File: src/rtl/key_dir_if.sv
// Scan-code event / direction bundle between a PS/2 decoder front end and key_dir_tracker.
interface key_dir_if #(
    parameter int unsigned NUM_KEYS = 4,
    parameter int unsigned CNT_W    = 8
);
    logic                valid;
    logic                makeBreak;
    logic [7:0]          outCode;
    logic                tick;
    logic [NUM_KEYS-1:0] held;
    logic [1:0]          dir;
    logic                dir_valid;
    logic                dir_change;
    logic [CNT_W-1:0]    press_count;

    modport master (
        output valid, makeBreak, outCode, tick,
        input  held, dir, dir_valid, dir_change, press_count
    );

    modport slave (
        input  valid, makeBreak, outCode, tick,
        output held, dir, dir_valid, dir_change, press_count
    );
endinterface

File: src/rtl/key_dir_tracker.sv
// Tracks held keys and a tick-committed game direction with reverse rejection.
// Optional press counter is built only when KEY_PRESS_CNT_EN is defined.
module key_dir_tracker #(
    parameter int unsigned                NUM_KEYS  = 4,
    parameter logic [NUM_KEYS*8-1:0]      KEY_CODES = {8'h23, 8'h1B, 8'h1C, 8'h1D},
    parameter int unsigned                CNT_W     = 8
) (
    input logic      clk,
    input logic      reset,
    key_dir_if.slave bus
);
    localparam int unsigned IDX_W = $clog2(NUM_KEYS);

    logic [NUM_KEYS-1:0] held_q, held_d;
    logic [1:0]          dir_q, dir_d;
    logic                dir_valid_q, dir_valid_d;
    logic                dir_change_q, dir_change_d;
    logic [1:0]          pend_q, pend_d;
    logic                pend_valid_q, pend_valid_d;

    logic                match_found;
    logic [IDX_W-1:0]    match_idx;
    logic                new_press;
    logic                commit;
    logic                dir_slot;
    logic                reverse;

    // Scan downwards so the lowest matching slot wins on duplicate codes.
    always_comb begin
        match_found = 1'b0;
        match_idx   = '0;
        for (int i = int'(NUM_KEYS) - 1; i >= 0; i--) begin
            if (bus.valid && (KEY_CODES[8*i +: 8] == bus.outCode)) begin
                match_found = 1'b1;
                match_idx   = IDX_W'(i);
            end
        end
    end

    always_comb begin
        commit       = bus.tick && pend_valid_q;
        dir_d        = commit ? pend_q : dir_q;
        dir_valid_d  = dir_valid_q | commit;
        dir_change_d = commit && (!dir_valid_q || (pend_q != dir_q));
        pend_d       = pend_q;
        pend_valid_d = pend_valid_q & ~commit;
        held_d       = held_q;

        new_press = match_found && bus.makeBreak && !held_q[match_idx];
        dir_slot  = ((match_idx >> 2) == '0);
        // Reverse is judged against the direction as it stands after this edge.
        reverse   = dir_valid_d && (match_idx[1:0] == (dir_d ^ 2'b10));

        if (match_found) begin
            held_d[match_idx] = bus.makeBreak;
        end
        if (new_press && dir_slot && !reverse) begin
            pend_d       = match_idx[1:0];
            pend_valid_d = 1'b1;
        end
    end

    always_ff @(posedge clk or negedge reset) begin
        if (!reset) begin
            held_q       <= '0;
            dir_q        <= 2'd0;
            dir_valid_q  <= 1'b0;
            dir_change_q <= 1'b0;
            pend_q       <= 2'd0;
            pend_valid_q <= 1'b0;
        end else begin
            held_q       <= held_d;
            dir_q        <= dir_d;
            dir_valid_q  <= dir_valid_d;
            dir_change_q <= dir_change_d;
            pend_q       <= pend_d;
            pend_valid_q <= pend_valid_d;
        end
    end

`ifdef KEY_PRESS_CNT_EN
    logic [CNT_W-1:0] cnt_q;

    always_ff @(posedge clk or negedge reset) begin
        if (!reset) begin
            cnt_q <= '0;
        end else if (new_press && (cnt_q != {CNT_W{1'b1}})) begin
            cnt_q <= cnt_q + CNT_W'(1);
        end
    end

    assign bus.press_count = cnt_q;
`else
    assign bus.press_count = {CNT_W{1'b0}};
`endif

    assign bus.held       = held_q;
    assign bus.dir        = dir_q;
    assign bus.dir_valid  = dir_valid_q;
    assign bus.dir_change = dir_change_q;
endmodule

File: src/flat_wrapper.sv
// flat-port wrapper written by rule: the top's interface ports become plain ports
module key_dir_tracker_flat 
#(
    parameter int unsigned                NUM_KEYS  = 4,
    parameter logic [NUM_KEYS*8-1:0]      KEY_CODES = {8'h23, 8'h1B, 8'h1C, 8'h1D},
    parameter int unsigned                CNT_W     = 8
)
  (clk, reset, bus_valid, bus_makeBreak, bus_outCode, bus_tick, bus_held, bus_dir, bus_dir_valid, bus_dir_change, bus_press_count);
  key_dir_if #(.NUM_KEYS(NUM_KEYS), .CNT_W(CNT_W)) bus_i ();
  input logic clk;
  input logic reset;
  input wire logic [$bits(bus_i.valid)-1:0] bus_valid;
  input wire logic [$bits(bus_i.makeBreak)-1:0] bus_makeBreak;
  input wire logic [$bits(bus_i.outCode)-1:0] bus_outCode;
  input wire logic [$bits(bus_i.tick)-1:0] bus_tick;
  output wire logic [$bits(bus_i.held)-1:0] bus_held;
  output wire logic [$bits(bus_i.dir)-1:0] bus_dir;
  output wire logic [$bits(bus_i.dir_valid)-1:0] bus_dir_valid;
  output wire logic [$bits(bus_i.dir_change)-1:0] bus_dir_change;
  output wire logic [$bits(bus_i.press_count)-1:0] bus_press_count;
  assign bus_i.valid = bus_valid;
  assign bus_i.makeBreak = bus_makeBreak;
  assign bus_i.outCode = bus_outCode;
  assign bus_i.tick = bus_tick;
  assign bus_held = bus_i.held;
  assign bus_dir = bus_i.dir;
  assign bus_dir_valid = bus_i.dir_valid;
  assign bus_dir_change = bus_i.dir_change;
  assign bus_press_count = bus_i.press_count;
  key_dir_tracker #(.NUM_KEYS(NUM_KEYS), .KEY_CODES(KEY_CODES), .CNT_W(CNT_W)) u_core (.clk(clk), .reset(reset), .bus(bus_i));
endmodule
File: config.mk
export PLATFORM = asap7
export DESIGN_NAME = key_dir_tracker_flat
export DESIGN_NICKNAME = d
export VERILOG_FILES = /design/src/rtl/key_dir_if.sv /design/src/rtl/key_dir_tracker.sv /design/src/flat_wrapper.sv
export SDC_FILE = /design/constraint.sdc
export NUM_CORES = 1
export LEC_CHECK = 0
export BUFFER_PORTS_ARGS = -buffer_cell BUFx4_ASAP7_75t_R
export CAP_MARGIN = 15
export CORE_UTILIZATION = 50
export CORNER = BC
export DETAILED_ROUTE_END_ITERATION = 8
export MAX_ROUTING_LAYER = M5
export PLACE_DENSITY_LB_ADDON = 0.25
export SLEW_MARGIN = 25
export SYNTH_ARGS = -nofsm -noshare
export SYNTH_HDL_FRONTEND = slang
export SYNTH_SLANG_ARGS = --single-unit
File: constraint.sdc
# times in ps, capacitances in fF
create_clock -name clk -period 260 [get_ports clk]
set_input_delay 52 -clock clk [delete_from_list [all_inputs] [get_ports clk]]
set_output_delay 52 -clock clk [all_outputs]
set_load 2 [all_outputs]
File: asap7_excerpts/config.mk
# Some lines of asap7/config.mk
# The design's config.mk overrides what is set with ?=.
export DONT_USE_CELLS          = *x1p*_ASAP7* *xp*_ASAP7*
export DONT_USE_CELLS          += SDF* ICG*
export MIN_ROUTING_LAYER       ?= M2
export MIN_CLK_ROUTING_LAYER   ?= M4
export MAX_ROUTING_LAYER       ?= M7
File: asap7_excerpts/tech.lef
# Some lines of asap7/lef/asap7_tech_1x_201209.lef
LAYER M2
  TYPE ROUTING ;
  DIRECTION HORIZONTAL ;
  WIDTH 0.018 ;
  PITCH 0.045 0.036 ;
END M2
LAYER M3
  TYPE ROUTING ;
  DIRECTION VERTICAL ;
  PITCH 0.036 ;
  WIDTH 0.018 ;
END M3
LAYER M4
  TYPE ROUTING ;
  DIRECTION HORIZONTAL ;
  PITCH 0.048 ;
  WIDTH 0.024 ;
END M4
LAYER M5
  TYPE ROUTING ;
  DIRECTION VERTICAL ;
  PITCH 0.048 ;
  WIDTH 0.024 ;
END M5
LAYER M6
  TYPE ROUTING ;
  DIRECTION HORIZONTAL ;
  PITCH 0.064 ;
  WIDTH 0.032 ;
END M6
LAYER M7
  TYPE ROUTING ;
  DIRECTION VERTICAL ;
  PITCH 0.064 ;
  WIDTH 0.032 ;
  TYPE ROUTING ;
  DIRECTION VERTICAL ;
END M7
# Some lines of asap7/lef/asap7sc7p5t_28_R_1x_220121a.lef
SITE asap7sc7p5t
  CLASS CORE ;
  SIZE 0.054 BY 0.270 ;
END asap7sc7p5t
File: asap7_excerpts/setRC.tcl
# Some lines of asap7/setRC.tcl
# kohm/um and fF/um, for estimates until the routed wires are extracted.
set_layer_rc -layer M2 -resistance 4.62311E-02 -capacitance 1.84542E-01
set_layer_rc -layer M3 -resistance 3.63251E-02 -capacitance 1.53955E-01
set_layer_rc -layer M4 -resistance 2.03083E-02 -capacitance 1.89434E-01
set_layer_rc -layer M5 -resistance 1.93005E-02 -capacitance 1.71593E-01
set_layer_rc -layer M6 -resistance 1.18619E-02 -capacitance 1.76146E-01
set_layer_rc -layer M7 -resistance 1.25311E-02 -capacitance 1.47030E-01
set_wire_rc -signal -resistance 3.23151E-02 -capacitance 1.73323E-01
set_wire_rc -clock -resistance 5.13971E-02 -capacitance 1.44549E-01
File: asap7_excerpts/cells.lib
/* Parts of the Liberty data used for synthesis and timing (excerpt, values as in the source).
   Cells: for some kinds of gate, the type with the most instances after synthesis of the first run.
   It also covers part of the worst setup path after layout of the first run. Delay tables are given
   for some arcs of that path. Where several tables fit an arc's edges, the slowest sets its delay;
   tables that set no delay on this path are left out. All files have the units and conditions of
   the first. Other cells, attributes and tables are omitted. */
/* asap7/lib/NLDM/asap7sc7p5t_AO_RVT_FF_nldm_211120.lib.gz */
library (asap7sc7p5t_AO_RVT_FF_nldm_211120) {
  delay_model : table_lookup;
  capacitive_load_unit (1,ff);
  leakage_power_unit : "1pW";
  time_unit : "1ps";
  voltage_unit : "1V";
  nom_temperature : 0;
  nom_voltage : 0.77;
  operating_conditions (PVT_0P77V_0C) {
    process : 1;
    temperature : 0;
    voltage : 0.77;
  }
  lu_table_template (delay_template_7x7_x1) {
    variable_1 : input_net_transition;
    variable_2 : total_output_net_capacitance;
  }
  cell (AOI21x1_ASAP7_75t_R) {
    area : 0.11664;
    leakage_power () {
      value : 80.7926;
    }
    pin (Y) {
      direction : output;
      function : "(!A1 * !B) + (!A2 * !B)";
      timing () {
        related_pin : "B";
        timing_sense : negative_unate;
        timing_type : combinational;
        when : "(A1 * !A2)";
        cell_rise (delay_template_7x7_x1) {
          index_1 ("5, 10, 20, 40, 80, 160, 320");
          index_2 ("0.36, 0.72, 1.44, 2.88, 5.76, 11.52, 23.04");
          values ( \
            "6.58224, 7.57425, 9.47029, 13.229, 20.5693, 35.1955, 64.3612", \
            "8.05003, 9.04459, 10.9626, 14.6989, 22.0752, 36.696, 65.8836", \
            "10.1169, 11.4443, 13.8547, 17.8818, 25.2913, 39.8242, 68.9943", \
            "12.9424, 14.6526, 17.8209, 23.0963, 31.6689, 46.3363, 75.462", \
            "16.785, 19.029, 23.0274, 29.9133, 41.2563, 59.0409, 88.1461", \
            "22.3696, 25.2988, 30.3598, 39.3327, 54.1722, 77.5126, 113.554", \
            "30.5717, 34.2711, 40.972, 52.4448, 71.599, 102.22, 149.492" \
          );
        }
      }
    }
    pin (A1) {
      direction : input;
      capacitance : 1.23979;
      rise_capacitance : 1.22328;
      fall_capacitance : 1.23979;
    }
    pin (A2) {
      direction : input;
      capacitance : 1.08977;
      rise_capacitance : 1.08884;
      fall_capacitance : 1.08977;
    }
    pin (B) {
      direction : input;
      capacitance : 1.24162;
      rise_capacitance : 1.24162;
      fall_capacitance : 1.23913;
    }
  }
}
/* asap7/lib/NLDM/asap7sc7p5t_INVBUF_RVT_FF_nldm_220122.lib.gz */
library (asap7sc7p5t_INVBUF_RVT_FF_nldm_211120) {
  lu_table_template (delay_template_7x7_x1) {
    variable_1 : input_net_transition;
    variable_2 : total_output_net_capacitance;
  }
  cell (BUFx2_ASAP7_75t_R) {
    area : 0.0729;
    leakage_power () {
      value : 86.9786;
    }
    pin (Y) {
      direction : output;
      function : "A";
    }
    pin (A) {
      direction : input;
      capacitance : 0.577042;
      rise_capacitance : 0.577042;
      fall_capacitance : 0.576706;
    }
  }
  cell (BUFx4_ASAP7_75t_R) {
    area : 0.10206;
    pin (Y) {
      direction : output;
      function : "A";
      timing () {
        related_pin : "A";
        timing_sense : positive_unate;
        timing_type : combinational;
        cell_fall (delay_template_7x7_x1) {
          index_1 ("5, 10, 20, 40, 80, 160, 320");
          index_2 ("2.88, 5.76, 11.52, 23.04, 46.08, 92.16, 184.32");
          values ( \
            "18.9473, 21.5124, 25.7711, 33.1743, 46.9534, 73.9535, 127.789", \
            "20.4529, 23.065, 27.3391, 34.754, 48.5328, 75.5265, 129.343", \
            "23.9217, 26.5185, 30.7907, 38.1769, 51.9492, 78.9506, 132.736", \
            "30.1347, 32.7855, 37.0947, 44.4477, 58.1987, 85.1778, 138.958", \
            "38.9961, 41.8456, 46.309, 53.9355, 67.826, 94.7909, 148.461", \
            "51.3636, 54.4924, 59.4302, 67.4496, 81.4959, 108.576, 162.229", \
            "68.7158, 72.2414, 77.7109, 86.2596, 100.606, 127.462, 180.908" \
          );
        }
      }
    }
    pin (A) {
      direction : input;
      capacitance : 0.581966;
      rise_capacitance : 0.581966;
      fall_capacitance : 0.581489;
    }
  }
  cell (INVx1_ASAP7_75t_R) {
    area : 0.04374;
    leakage_power () {
      value : 32.6162;
    }
    pin (Y) {
      direction : output;
      function : "!A";
    }
    pin (A) {
      direction : input;
      capacitance : 0.683716;
      rise_capacitance : 0.683678;
      fall_capacitance : 0.683716;
    }
  }
}
/* asap7/lib/NLDM/asap7sc7p5t_SIMPLE_RVT_FF_nldm_211120.lib.gz */
library (asap7sc7p5t_SIMPLE_RVT_FF_nldm_250407) {
  lu_table_template (delay_template_7x7) {
    variable_1 : input_net_transition;
    variable_2 : total_output_net_capacitance;
  }
  cell (AND3x1_ASAP7_75t_R) {
    area : 0.08748;
    cell_leakage_power : 64.4823;
    leakage_power () {
      value : 64.4823;
    }
    pin (Y) {
      direction : output;
      function : "(A * B * C)";
    }
    pin (A) {
      direction : input;
      capacitance : 0.653322;
      rise_capacitance : 0.652422;
      fall_capacitance : 0.653322;
    }
    pin (B) {
      direction : input;
      capacitance : 0.612447;
      rise_capacitance : 0.612447;
      fall_capacitance : 0.601276;
    }
    pin (C) {
      direction : input;
      capacitance : 0.645417;
      rise_capacitance : 0.645417;
      fall_capacitance : 0.633478;
    }
  }
  cell (XOR2x2_ASAP7_75t_R) {
    area : 0.16038;
    pin (Y) {
      direction : output;
      function : "(A * !B) + (!A * B)";
      timing () {
        related_pin : "B";
        timing_sense : negative_unate;
        timing_type : combinational;
        when : "A";
        cell_fall (delay_template_7x7) {
          index_1 ("5, 10, 20, 40, 80, 160, 320");
          index_2 ("1.44, 2.88, 5.76, 11.52, 23.04, 46.08, 92.16");
          values ( \
            "19.3111, 21.4655, 25.1943, 32.0803, 45.5366, 72.2846, 125.803", \
            "20.2357, 22.3915, 26.12, 33.0072, 46.4644, 73.2178, 126.733", \
            "21.753, 23.9146, 27.6383, 34.533, 47.9782, 74.7435, 128.264", \
            "23.7989, 25.9661, 29.6936, 36.5757, 50.0689, 76.8559, 130.302", \
            "26.3748, 28.5421, 32.2855, 39.1765, 52.6354, 79.3982, 132.879", \
            "29.1553, 31.3447, 35.1025, 42.0246, 55.4634, 82.2495, 135.743", \
            "31.2763, 33.5039, 37.3278, 44.2314, 57.7142, 84.5339, 137.976" \
          );
        }
      }
    }
    pin (A) {
      direction : input;
      capacitance : 0.995826;
      rise_capacitance : 0.918719;
      fall_capacitance : 0.995826;
    }
    pin (B) {
      direction : input;
      capacitance : 1.08174;
      rise_capacitance : 1.08174;
      fall_capacitance : 1.0752;
    }
  }
}
/* asap7/lib/NLDM/asap7sc7p5t_SEQ_RVT_FF_nldm_220123.lib */
library (asap7sc7p5t_SEQ_RVT_FF_nldm_220123) {
  cell (DFFASRHQNx1_ASAP7_75t_R) {
    area : 0.37908;
    leakage_power () {
      value : 190.671;
    }
    pin (QN) {
      direction : output;
      function : "IQN";
    }
    pin (CLK) {
      direction : input;
      capacitance : 0.503152;
      rise_capacitance : 0.503152;
      fall_capacitance : 0.502958;
    }
    pin (D) {
      direction : input;
      capacitance : 0.623429;
      rise_capacitance : 0.623429;
      fall_capacitance : 0.620511;
    }
    pin (RESETN) {
      direction : input;
      capacitance : 0.802909;
      rise_capacitance : 0.802909;
      fall_capacitance : 0.800303;
    }
    pin (SETN) {
      direction : input;
      capacitance : 1.16446;
      rise_capacitance : 1.16211;
      fall_capacitance : 1.16446;
    }
    ff (IQN,IQNN) {
      clear : "!SETN";
      clocked_on : "CLK";
      next_state : "!D";
      preset : "!RESETN";
    }
  }
}
After elaboration in Yosys (flattened, before gate mapping)
Index checks and enable logic that the tools add are counted.

Input port bits: 13. Output and inout port bits: 16. Bits in registers: 11. Word-level logic and storage cells: 48.

Muxes and demuxes: 15. Order comparisons: 2. Bitwise logic cells: 4. Equality and inequality tests: 6. Reduce and logical (&&, ||, !) cells: 15.

Operators by type and width (number): equality test 5 x 8 -> 1 bit (first input constant) (3); logical AND 1 bit (11); two-way mux 2 bit (5); equality test 6 x 8 -> 1 bit (first input constant) (1); two-way mux 1 bit (7); bitwise mux 4 bit (1); zero test 1 bit (3); < comparator 2 x 3 -> 1 bit (second input constant) (1); binary-select mux 1 bit (select 2 bit) (1); demux 1 bit (select 2 bit) (1); equality test 2 bit (1); greater-or-equal comparator 2 x 1 -> 1 bit (second input constant) (1); inequality test 2 bit (1); inverter 1 bit (2); AND 1 bit (1); logical OR 1 bit (1); bitwise OR 1 bit (1).

Longest topological paths before layout
Gate-level depths: netlist of the first run.

Depth in word-level cells: 12. Depth in mapped cells: 7. Depth with buffers taken out: 7.

Worst setup path after synthesis of the first run
No wires, ideal clock.

Path kind: input-to-reg. From: input bus_outCode[6]. To: register u_core.pend_q[0]. Required time: 244.9 ps. Library setup time: 15.1 ps. Setup slack: 59.4 ps. Path buffers: 0. Data arrival time: 185.5 ps. Stages: 7. Cells stage by stage: NOR2x2 AND5x2 AO32x1 XOR2x2 OR3x2 AND4x1 AOI21x1.

Cells in the longest elaborated chain, start to end: 11. Elaborated cells on any way between the ends: 25. Classes of those cells: eq/ne (5); mux (10); reduce/logical (10).

RTL lines: start: declaration (RTL line flat_wrapper.sv:14) `input wire logic [$bits(bus_i.outCode)-1:0] bus_outCode;`; equality test 6 x 8 -> 1 bit (RTL line key_dir_tracker.sv:33) `if (bus.valid && (KEY_CODES[8*i +: 8] == bus.outCode)) begin`; logical AND 1 bit (RTL line key_dir_tracker.sv:33); two-way mux 2 bit (4 in series) (RTL line key_dir_tracker.sv:33); binary-select mux 1 bit (select 2 bit) (RTL line key_dir_tracker.sv:49) `new_press = match_found && bus.makeBreak && !held_q[match_idx];`; two-way mux 1 bit (implied by the code) (RTL line key_dir_tracker.sv:49); zero test 1 bit (RTL line key_dir_tracker.sv:49); logical AND 1 bit (RTL line key_dir_tracker.sv:49); logical AND 1 bit (RTL line key_dir_tracker.sv:57) `if (new_press && dir_slot && !reverse) begin`; end signal: assignment (RTL line key_dir_tracker.sv:76) `pend_q <= pend_d;`; end: declaration (RTL line key_dir_tracker.sv:18) `logic [1:0] pend_q, pend_d;`.

Parallel ways exist; a longest one is shown, timed or not. The select of a mux whose other input is x is not followed. A chain may end at the register's enable or synchronous reset.

Final worst setup path of the first run
Ends and elaborated chain as after synthesis.

The excerpt's cells in the synthesized netlist of the first run
Cells by type: INVx1 (number 18, area 0.787 µm²); DFFASRHQNx1 (number 11, area 4.170 µm²); BUFx2 (number 8, area 0.583 µm²); AOI21x1 (number 6, area 0.700 µm²); AND3x1 (number 6, area 0.525 µm²); XOR2x2 (number 2, area 0.321 µm²); other types (23) (number 41, area 4.593 µm²); all cells (number 92, area 11.679 µm²).

Worst setup path after layout of the first run, arc by arc
With extracted wires. A load is pins plus wire; the timer also models wire resistance, so a delay can differ from the table's value at that load.

Path kind: input-to-reg. Input arrival: 52.0 ps.

Arcs: BUFx4 (pins A -> Y, transitions fall -> fall, input wire delay 0.0 ps, input slew 0.1 ps, load capacitance 2.79 fF, cell delay 17.3 ps, output arrival 69.4 ps); NOR2x2 (pins A -> Y, transitions fall -> rise, input wire delay 0.2 ps, input slew 9.2 ps, load capacitance 2.75 fF, cell delay 9.6 ps, output arrival 79.2 ps); AND5x2 (pins E -> Y, transitions rise -> rise, input wire delay 0.2 ps, input slew 12.2 ps, load capacitance 5.64 fF, cell delay 36.6 ps, output arrival 116.0 ps); AO32x1 (pins A3 -> Y, transitions rise -> rise, input wire delay 0.1 ps, input slew 24.8 ps, load capacitance 1.21 fF, cell delay 21.2 ps, output arrival 137.3 ps); XOR2x2 (pins B -> Y, transitions rise -> fall, input wire delay 0.1 ps, input slew 13.0 ps, load capacitance 0.64 fF, cell delay 19.5 ps, output arrival 156.9 ps); OR3x2 (pins B -> Y, transitions fall -> fall, input wire delay 0.0 ps, input slew 6.5 ps, load capacitance 2.88 fF, cell delay 27.1 ps, output arrival 184.0 ps); AND4x1 (pins C -> Y, transitions fall -> fall, input wire delay 0.1 ps, input slew 14.0 ps, load capacitance 1.43 fF, cell delay 16.2 ps, output arrival 200.4 ps); AOI21x1 (pins B -> Y, transitions fall -> rise, input wire delay 0.1 ps, input slew 9.8 ps, load capacitance 0.83 fF, cell delay 9.3 ps, output arrival 209.8 ps).

Data arrival time: 209.9 ps. Required time: 275.5 ps. Setup slack: 65.6 ps.

==> flow_summary_export.csv, run 1 <==
group,metric,value,unit
run_status,status,"finished clean",
logic_synthesis,post_synth_num_cell_types,29,
clocking,clock-root-buffer,"BUFx2",
clocking,hold_buffers,0,
floorplan,dieArea,46.7,um^2
sta,max_clock_freq,5140,MHz
power_and_ir_drop,power.switching,0.0000431,W
cells_and_area,final_cell_count_no_fill,159,
sta,rsz0062_at_grt,"false",
placed_design,dp_hpwl,178,um
power_and_ir_drop,seqPwrFrac,41.6,%
logic_synthesis,synth_comb_area_leader,"simple AND/OR/NAND/NOR gates",
sta,hold_viol,0,
route,routed_via_density,5.35,
hold_path,hold_path_class,"in -> async",
sta,finalMaxSlewViolations,0,
placed_design,gp_congestion,0.513,
sta,period_minus_slack,194,ps
logic_synthesis,synth-simple-area-share,31.0,%
worst_setup_path,arrival,210,ps
logic_synthesis,ys_seq_area_share,35.7,%
grt,grt_pass1_vias,850,
floorplan,fp-row-count,17,
clocking,clock_sinks,11,
worst_setup_path,crit_fanout,6,
route,ant_nets,0,
logic_synthesis,synth_compound_area_share,15.4,%
power_and_ir_drop,p_total,0.000137,W
worst_setup_path,cpMaxStageDelayCell,"AND5x2",
power_and_ir_drop,p_per_area,9030,mW/mm^2
route,drtIter0Drc,10,
logic_synthesis,async_flop_share,100,%
cells_and_area,fillCellCount,123,
clocking,worst_skew_pair.late_latency,29,ps
route,wl,203,um
logic_synthesis,synthAdderAreaFrac,0,%
cells_and_area,nets,139,
grt,grt-ovfl-total,0,
grt,grt_max_degree,12,
clocking,cts_resized,0,
power_and_ir_drop,p_int,0.0000938,W
floorplan,coreArea,22.1,um^2
clocking,post-cts-setup-buffers,0,
logic_synthesis,synth_xor_area_share,5.49,%
floorplan,fp.dieH,6.83,um
power_and_ir_drop,clkPwrFrac,29.9,%
cells_and_area,num_antenna_cells,0,
worst_setup_path,crit_path_start_kind,"primary input",
grt,grtUsageTotal,7.94,%
logic_synthesis,synthCells,92,
worst_setup_path,crit_type,"in -> reg",
route,drc,0,
grt,grt_pass1_wl,347,um
sta,fin_worst_skew,1.75,ps
power_and_ir_drop,p_comb_share,28.5,%
route,dr.pass1.iters,3,
route,wire_per_inst,1.28,um
clocking,numCtsBuffers,3,
sta,setup_viol,0,
cells_and_area,drive_gt1_share,36.0,%
floorplan,fp.dieW,6.83,um
clocking,cts_tree,"built",
route,route.vias.total,851,
floorplan,ios,29,
power_and_ir_drop,p_sw_share,31.5,%
clocking,h-tree-depth,1,
power_and_ir_drop,irDropWorstVdd,0.00403,V
power_and_ir_drop,p_leak,8.79,nW
logic_synthesis,netlist_area,11.7,um^2
flow_run,maxCapViolations,0,
placed_design,io_buffers,20,
sta,fin_tns_setup,0,ps
sta,tightest_slew,32.7,ps
worst_setup_path,cp-end-kind,"flip-flop",
cells_and_area,regArea,4.17,um^2
worst_setup_path,crit_chain,"BUFx4, NOR2x2, AND5x2, AO32x1, XOR2x2, OR3x2, AND4x1, AOI21x1",
sta,max_slew_margin,89.8,%
cells_and_area,syn2layout_area_growth,29.8,%
logic_synthesis,syn_area_per_cell,0.127,um^2
clocking,cts.path.max_buffers,2,
logic_synthesis,synth-main-ff-cell,"DFFASRHQNx1",
clocking,clk_pin_slew,14,ps
cells_and_area,multi_input_area,6.05,um^2
logic_synthesis,ys_ff_latch,11,
placed_design,dp.cells,155,
worst_setup_path,slowest_delay,37,ps
sta,fin_crit_sh,74.8,%
logic_synthesis,yosysWarnings,1,
floorplan,initial_core_util,52.9,%
worst_setup_path,worstPathRequired,276,ps
==> registers in the layout, summed over array words and instances, names as in the netlist <==
signal / flops
u_core.pend_valid_q: 1
u_core.bus.held: 4
u_core.bus.dir_change: 1
u_core.bus.dir_valid: 1
u_core.pend_q: 2
u_core.bus.dir: 2
==> area by class of cell <==
cell class | count | share of cell area (%)
timing repair buffer | 20 | 13.5
tie | 19 | 5.48
tap | 34 | 6.54
sequential | 11 | 27.5
clock buffer | 4 | 1.92
inverter | 18 | 5.19
multi-input combinational | 53 | 39.9
==> cell usage in the layout (no fill, tap or decap) <==
| cell | count |
|---|---|
| AND2x2 | 5 |
| AND3x1 | 6 |
| AND3x2 | 2 |
| AND4x1 | 3 |
| AND5x2 | 2 |
| AO21x1 | 3 |
| AO21x2 | 1 |
| AO221x2 | 1 |
| AO32x1 | 1 |
| AOI21x1 | 6 |
| BUFx2 | 4 |
| BUFx4 | 20 |
| DFFASRHQNx1 | 11 |
| INVx1 | 18 |
| NAND2x1 | 5 |
| NAND3x1 | 1 |
| NOR2x1 | 1 |
| NOR2x2 | 2 |
| OA211x2 | 1 |
| OA21x2 | 1 |
| OAI21x1 | 2 |
| OR2x2 | 1 |
| OR3x1 | 2 |
| OR3x2 | 1 |
| OR4x1 | 1 |
| OR5x1 | 1 |
| TIEHIx1 | 11 |
| TIELOx1 | 8 |
| XNOR2x2 | 2 |
| XOR2x2 | 2 |
==> Yosys cell counts (2+ instances only) <==
cell type,n,area [um^2]
AND2x2,5,0.437
AND3x1,6,0.525
AND3x2,2,0.204
AND4x1,3,0.306
AND5x2,2,0.583
AO21x1,3,0.262
AOI21x1,6,0.700
BUFx2,8,0.583
DFFASRHQNx1,11,4.17
INVx1,18,0.787
NAND2x1,5,0.437
NOR2x2,2,0.292
OAI21x1,2,0.233
OR3x1,2,0.175
XNOR2x2,2,0.321
XOR2x2,2,0.321
==> worst max-delay path: cells and delay by family <==
| kind | cells | cell delay [ps] |
|---|---|---|
| compound gates | 2 | 30 |
| buf+inv | 1 | 17 |
| simple gates | 4 | 90 |
| xor+xnor | 1 | 19 |
==> metrics by stage <==
step	setup slack [ps]	hold slack, ps	area (um^2)	util (%)
global placement	36.6	38.6	14.9	67.4
CTS	66.2	20.8	15.2	68.7
floorplan	59.4	35.1	12.4	-
detailed placement	35.0	38.7	14.9	67.4
global route	62.4	21.2	15.2	68.7
finish	65.6	21.5	15.2	68.7
==> layer usage <==
metal	routed length (um)	vias up	GRT usage [%]
M7	0	-	-
M6	0	0	-
M5	13	0	4.00
M4	23	16	2.48
M3	94	57	11.6
M2	70	434	12.0
M1	-	344	-
==> power by group through the flow <==
stage | clock network (W) | logic, W | registers (W)
final | 0.0000409 | 0.0000390 | 0.0000570
after global routing | 0.0000434 | 0.0000407 | 0.0000572
after global placement | 0 | 0.0000384 | 0.0000582
after floorplan | 0 | 0.0000261 | 0.0000578
after CTS | 0.0000418 | 0.0000390 | 0.0000570
after detailed placement | 0 | 0.0000389 | 0.0000583
==> path summary, 6_finish.rpt <==
path                       slack (ps)                   to  depth (start not counted)                 from
max                                66     u_core.pend_q[0]                          8       bus_outCode[6]
min reg2reg                        39  u_core.pend_valid_q                          1  u_core.pend_valid_q
max in group asynchronous         227    u_core.bus.dir[1]                          1                reset
max reg2reg                        79     u_core.pend_q[0]                          7  u_core.pend_valid_q
min in group clk                   33  u_core.pend_valid_q                          2             bus_tick
min                                22   u_core.bus.held[2]                          1                reset
==> cell families (layout without fill, tap and decap cells) <==
kind of cell,count (synthesis),in the layout
buf+inv,26,42
simple gates,33,33
other cells,2,19
flops,11,11
xor+xnor,4,4
compound gates,16,16
(Power assumes the default switching activity.)
==> run 2, diff against run 1 <==
clock period = 180 ps   (was 260 ps; I/O delays follow)
==> run 2 against run 1 <==
- sequential power rose by 41%
- setup slack got worse by 62 ps
- clock skew rose by 0.50 ps
- design area rose by 9.9%
- critical path depth fell by 1
- combinational power rose by 73%
- largest cell class unchanged
- global-route usage rose by 0.85 points
- sequential cell count did not move
- sequential share of layout area fell by 2.5 points
- non-clock buffer count rose by 15
==> flow_summary_export.csv, run 2 (synthesis gave the netlist of run 1 again) <==
group,metric,value,unit
cells_and_area,fillCellCount,131,
placed_design,gp_congestion,0.534,
sta,fin_worst_skew,2.25,ps
worst_setup_path,cpMaxStageDelayCell,"DFFASRHQNx1",
clocking,hold_buffers,0,
clocking,cts_tree,"built",
worst_setup_path,crit_type,"reg -> reg",
power_and_ir_drop,irDropWorstVdd,0.00754,V
cells_and_area,multi_input_area,6.05,um^2
route,ant_nets,0,
worst_setup_path,cp-end-kind,"flip-flop",
floorplan,fp.dieH,6.83,um
floorplan,fp.dieW,6.83,um
cells_and_area,fin_util,75.5,%
route,wl,221,um
placed_design,io_buffers,20,
clocking,clock_sinks,11,
worst_setup_path,slowest_delay,46,ps
floorplan,ios,29,
worst_setup_path,crit_path_start_kind,"flip-flop",
grt,grt_max_degree,12,
worst_setup_path,arrival,193,ps
cells_and_area,nets,154,
cells_and_area,final_cell_mix,"BUFx4 (20), INVx1 (16), BUFx3 (15)",
route,routed_via_density,5.22,
hold_path,hold_path_class,"in -> async",
power_and_ir_drop,p_per_area,14400,mW/mm^2
clocking,worst_skew_pair.late_latency,30,ps
route,dr.pass1.iters,2,
flow_run,maxCapViolations,0,
power_and_ir_drop,p_leak,10.5,nW
clocking,clk_pin_slew,17,ps
clocking,clock-root-buffer,"BUFx2",
worst_setup_path,crit_chain,"INVx2, AND3x1, AOI21x1, XOR2x2, OR3x2, AND4x1, AOI21x1",
cells_and_area,num_antenna_cells,0,
floorplan,coreArea,22.1,um^2
sta,fin_crit_sh,97.9,%
sta,max_clock_freq,5670,MHz
floorplan,fp-row-count,17,
sta,tightest_slew,33.1,ps
placed_design,place_ws,-25.2,ps
grt,grtUsageTotal,8.79,%
cells_and_area,mostFrequentLayoutCell,"BUFx4",
sta,hold_viol,0,
clocking,post-cts-setup-buffers,0,
worst_setup_path,cp_top_family,"simple AND/OR/NAND/NOR gates",
worst_setup_path,worstPathRequired,197,ps
floorplan,dieArea,46.7,um^2
cells_and_area,syn2layout_area_growth,42.7,%
cells_and_area,largest_reg_flops,4,
route,route.vias.total,909,
grt,grt-ovfl-total,0,
sta,max_slew_margin,89.7,%
run_status,status,"finished clean",
floorplan,initial_core_util,52.9,%
worst_setup_path,crit_fanout,3,
route,drc,0,
sta,period_minus_slack,176,ps
grt,grt_pass1_vias,928,
worst_setup_path,path_buf_inv,1,
route,drtIter0Drc,5,
cells_and_area,drive_gt1_share,44.3,%
cells_and_area,regArea,4.17,um^2
clocking,numCtsBuffers,3,
route,wire_per_inst,1.27,um
sta,fin_ws,3.77,ps
worst_setup_path,crit_top_cell,"AOI21x1",
clocking,h-tree-depth,1,
sta,setup_viol,0,
grt,grt_pass1_wl,379,um
worst_setup_path,reg2reg_setup_slack,4,ps
sta,fin_tns_setup,0,ps
clocking,cts.path.max_buffers,2,
placed_design,dp_hpwl,200,um
sta,finalMaxSlewViolations,0,
-- run 2: cell type report --
cell class,count,share of cell area [%]
well taps,34,5.95
repair buffers,35,20.1
tie cells,19,4.99
inverters,18,4.90
multi-input cells,53,36.3
flip-flops and latches,11,25.0
clock buffers,4,2.71
-- run 2: timing repair --
item / 4_1_cts / 5_1_grt
endpoints found under the setup margin: 0 / 2
resized for setup: 0 / 1
hold endpoints to repair: 0 / 0
-- run 2: stage by stage --
stage               cell area (um^2)  std cells  total power, W  hold WS, ps
floorplan                       12.4        109        0.000121         19.1
global placement                16.2        170        0.000148         39.6
detailed placement              16.2        170        0.000150         41.5
CTS                             16.7        174        0.000240         3.52
global route                    16.7        174        0.000248         2.50
finish                          16.7        174        0.000240         3.40
-- run 2: path summary, 6_finish.rpt --
check | startpoint | endpoint | cells after the start
setup / recovery | u_core.pend_valid_q | u_core.pend_q[1] | 7
hold / removal | reset | u_core.bus.held[0] | 1
setup reg to reg | u_core.pend_valid_q | u_core.pend_q[1] | 7
hold reg to reg | u_core.bus.held[1] | u_core.bus.held[1] | 1
max in group asynchronous | reset | u_core.pend_valid_q | 1
min in group clk | bus_tick | u_core.pend_valid_q | 2
-- run 2: layer usage --
layer  vias up  global-route usage (%)  wire (um)
M6           0                       -          0
M7           -                       -          0
M1         374                       -          -
M2         465                    11.7         68
M4          17                    3.05         23
M3          53                    14.3        115
M5           0                    4.00         14
-- run 2: worst reg2reg max path: stages, from the launching register on --
cell	delay, ps
DFFASRHQNx1	46
INVx2	11
AND3x1	20
AOI21x1	10
XOR2x2	22
OR3x2	28
AND4x1	17
AOI21x1	9
-- run 2: power breakdown --
| group | total (W) | leakage, nW | switching (W) | internal [W] |
|---|---|---|---|---|
| clock network | 0.0000921 | 0.359 | 0.0000325 | 0.0000596 |
| registers | 0.0000804 | 1.28 | 0.00000333 | 0.0000771 |
| logic | 0.0000673 | 8.85 | 0.0000314 | 0.0000359 |
| total | 0.000240 | 10.5 | 0.0000672 | 0.000173 |
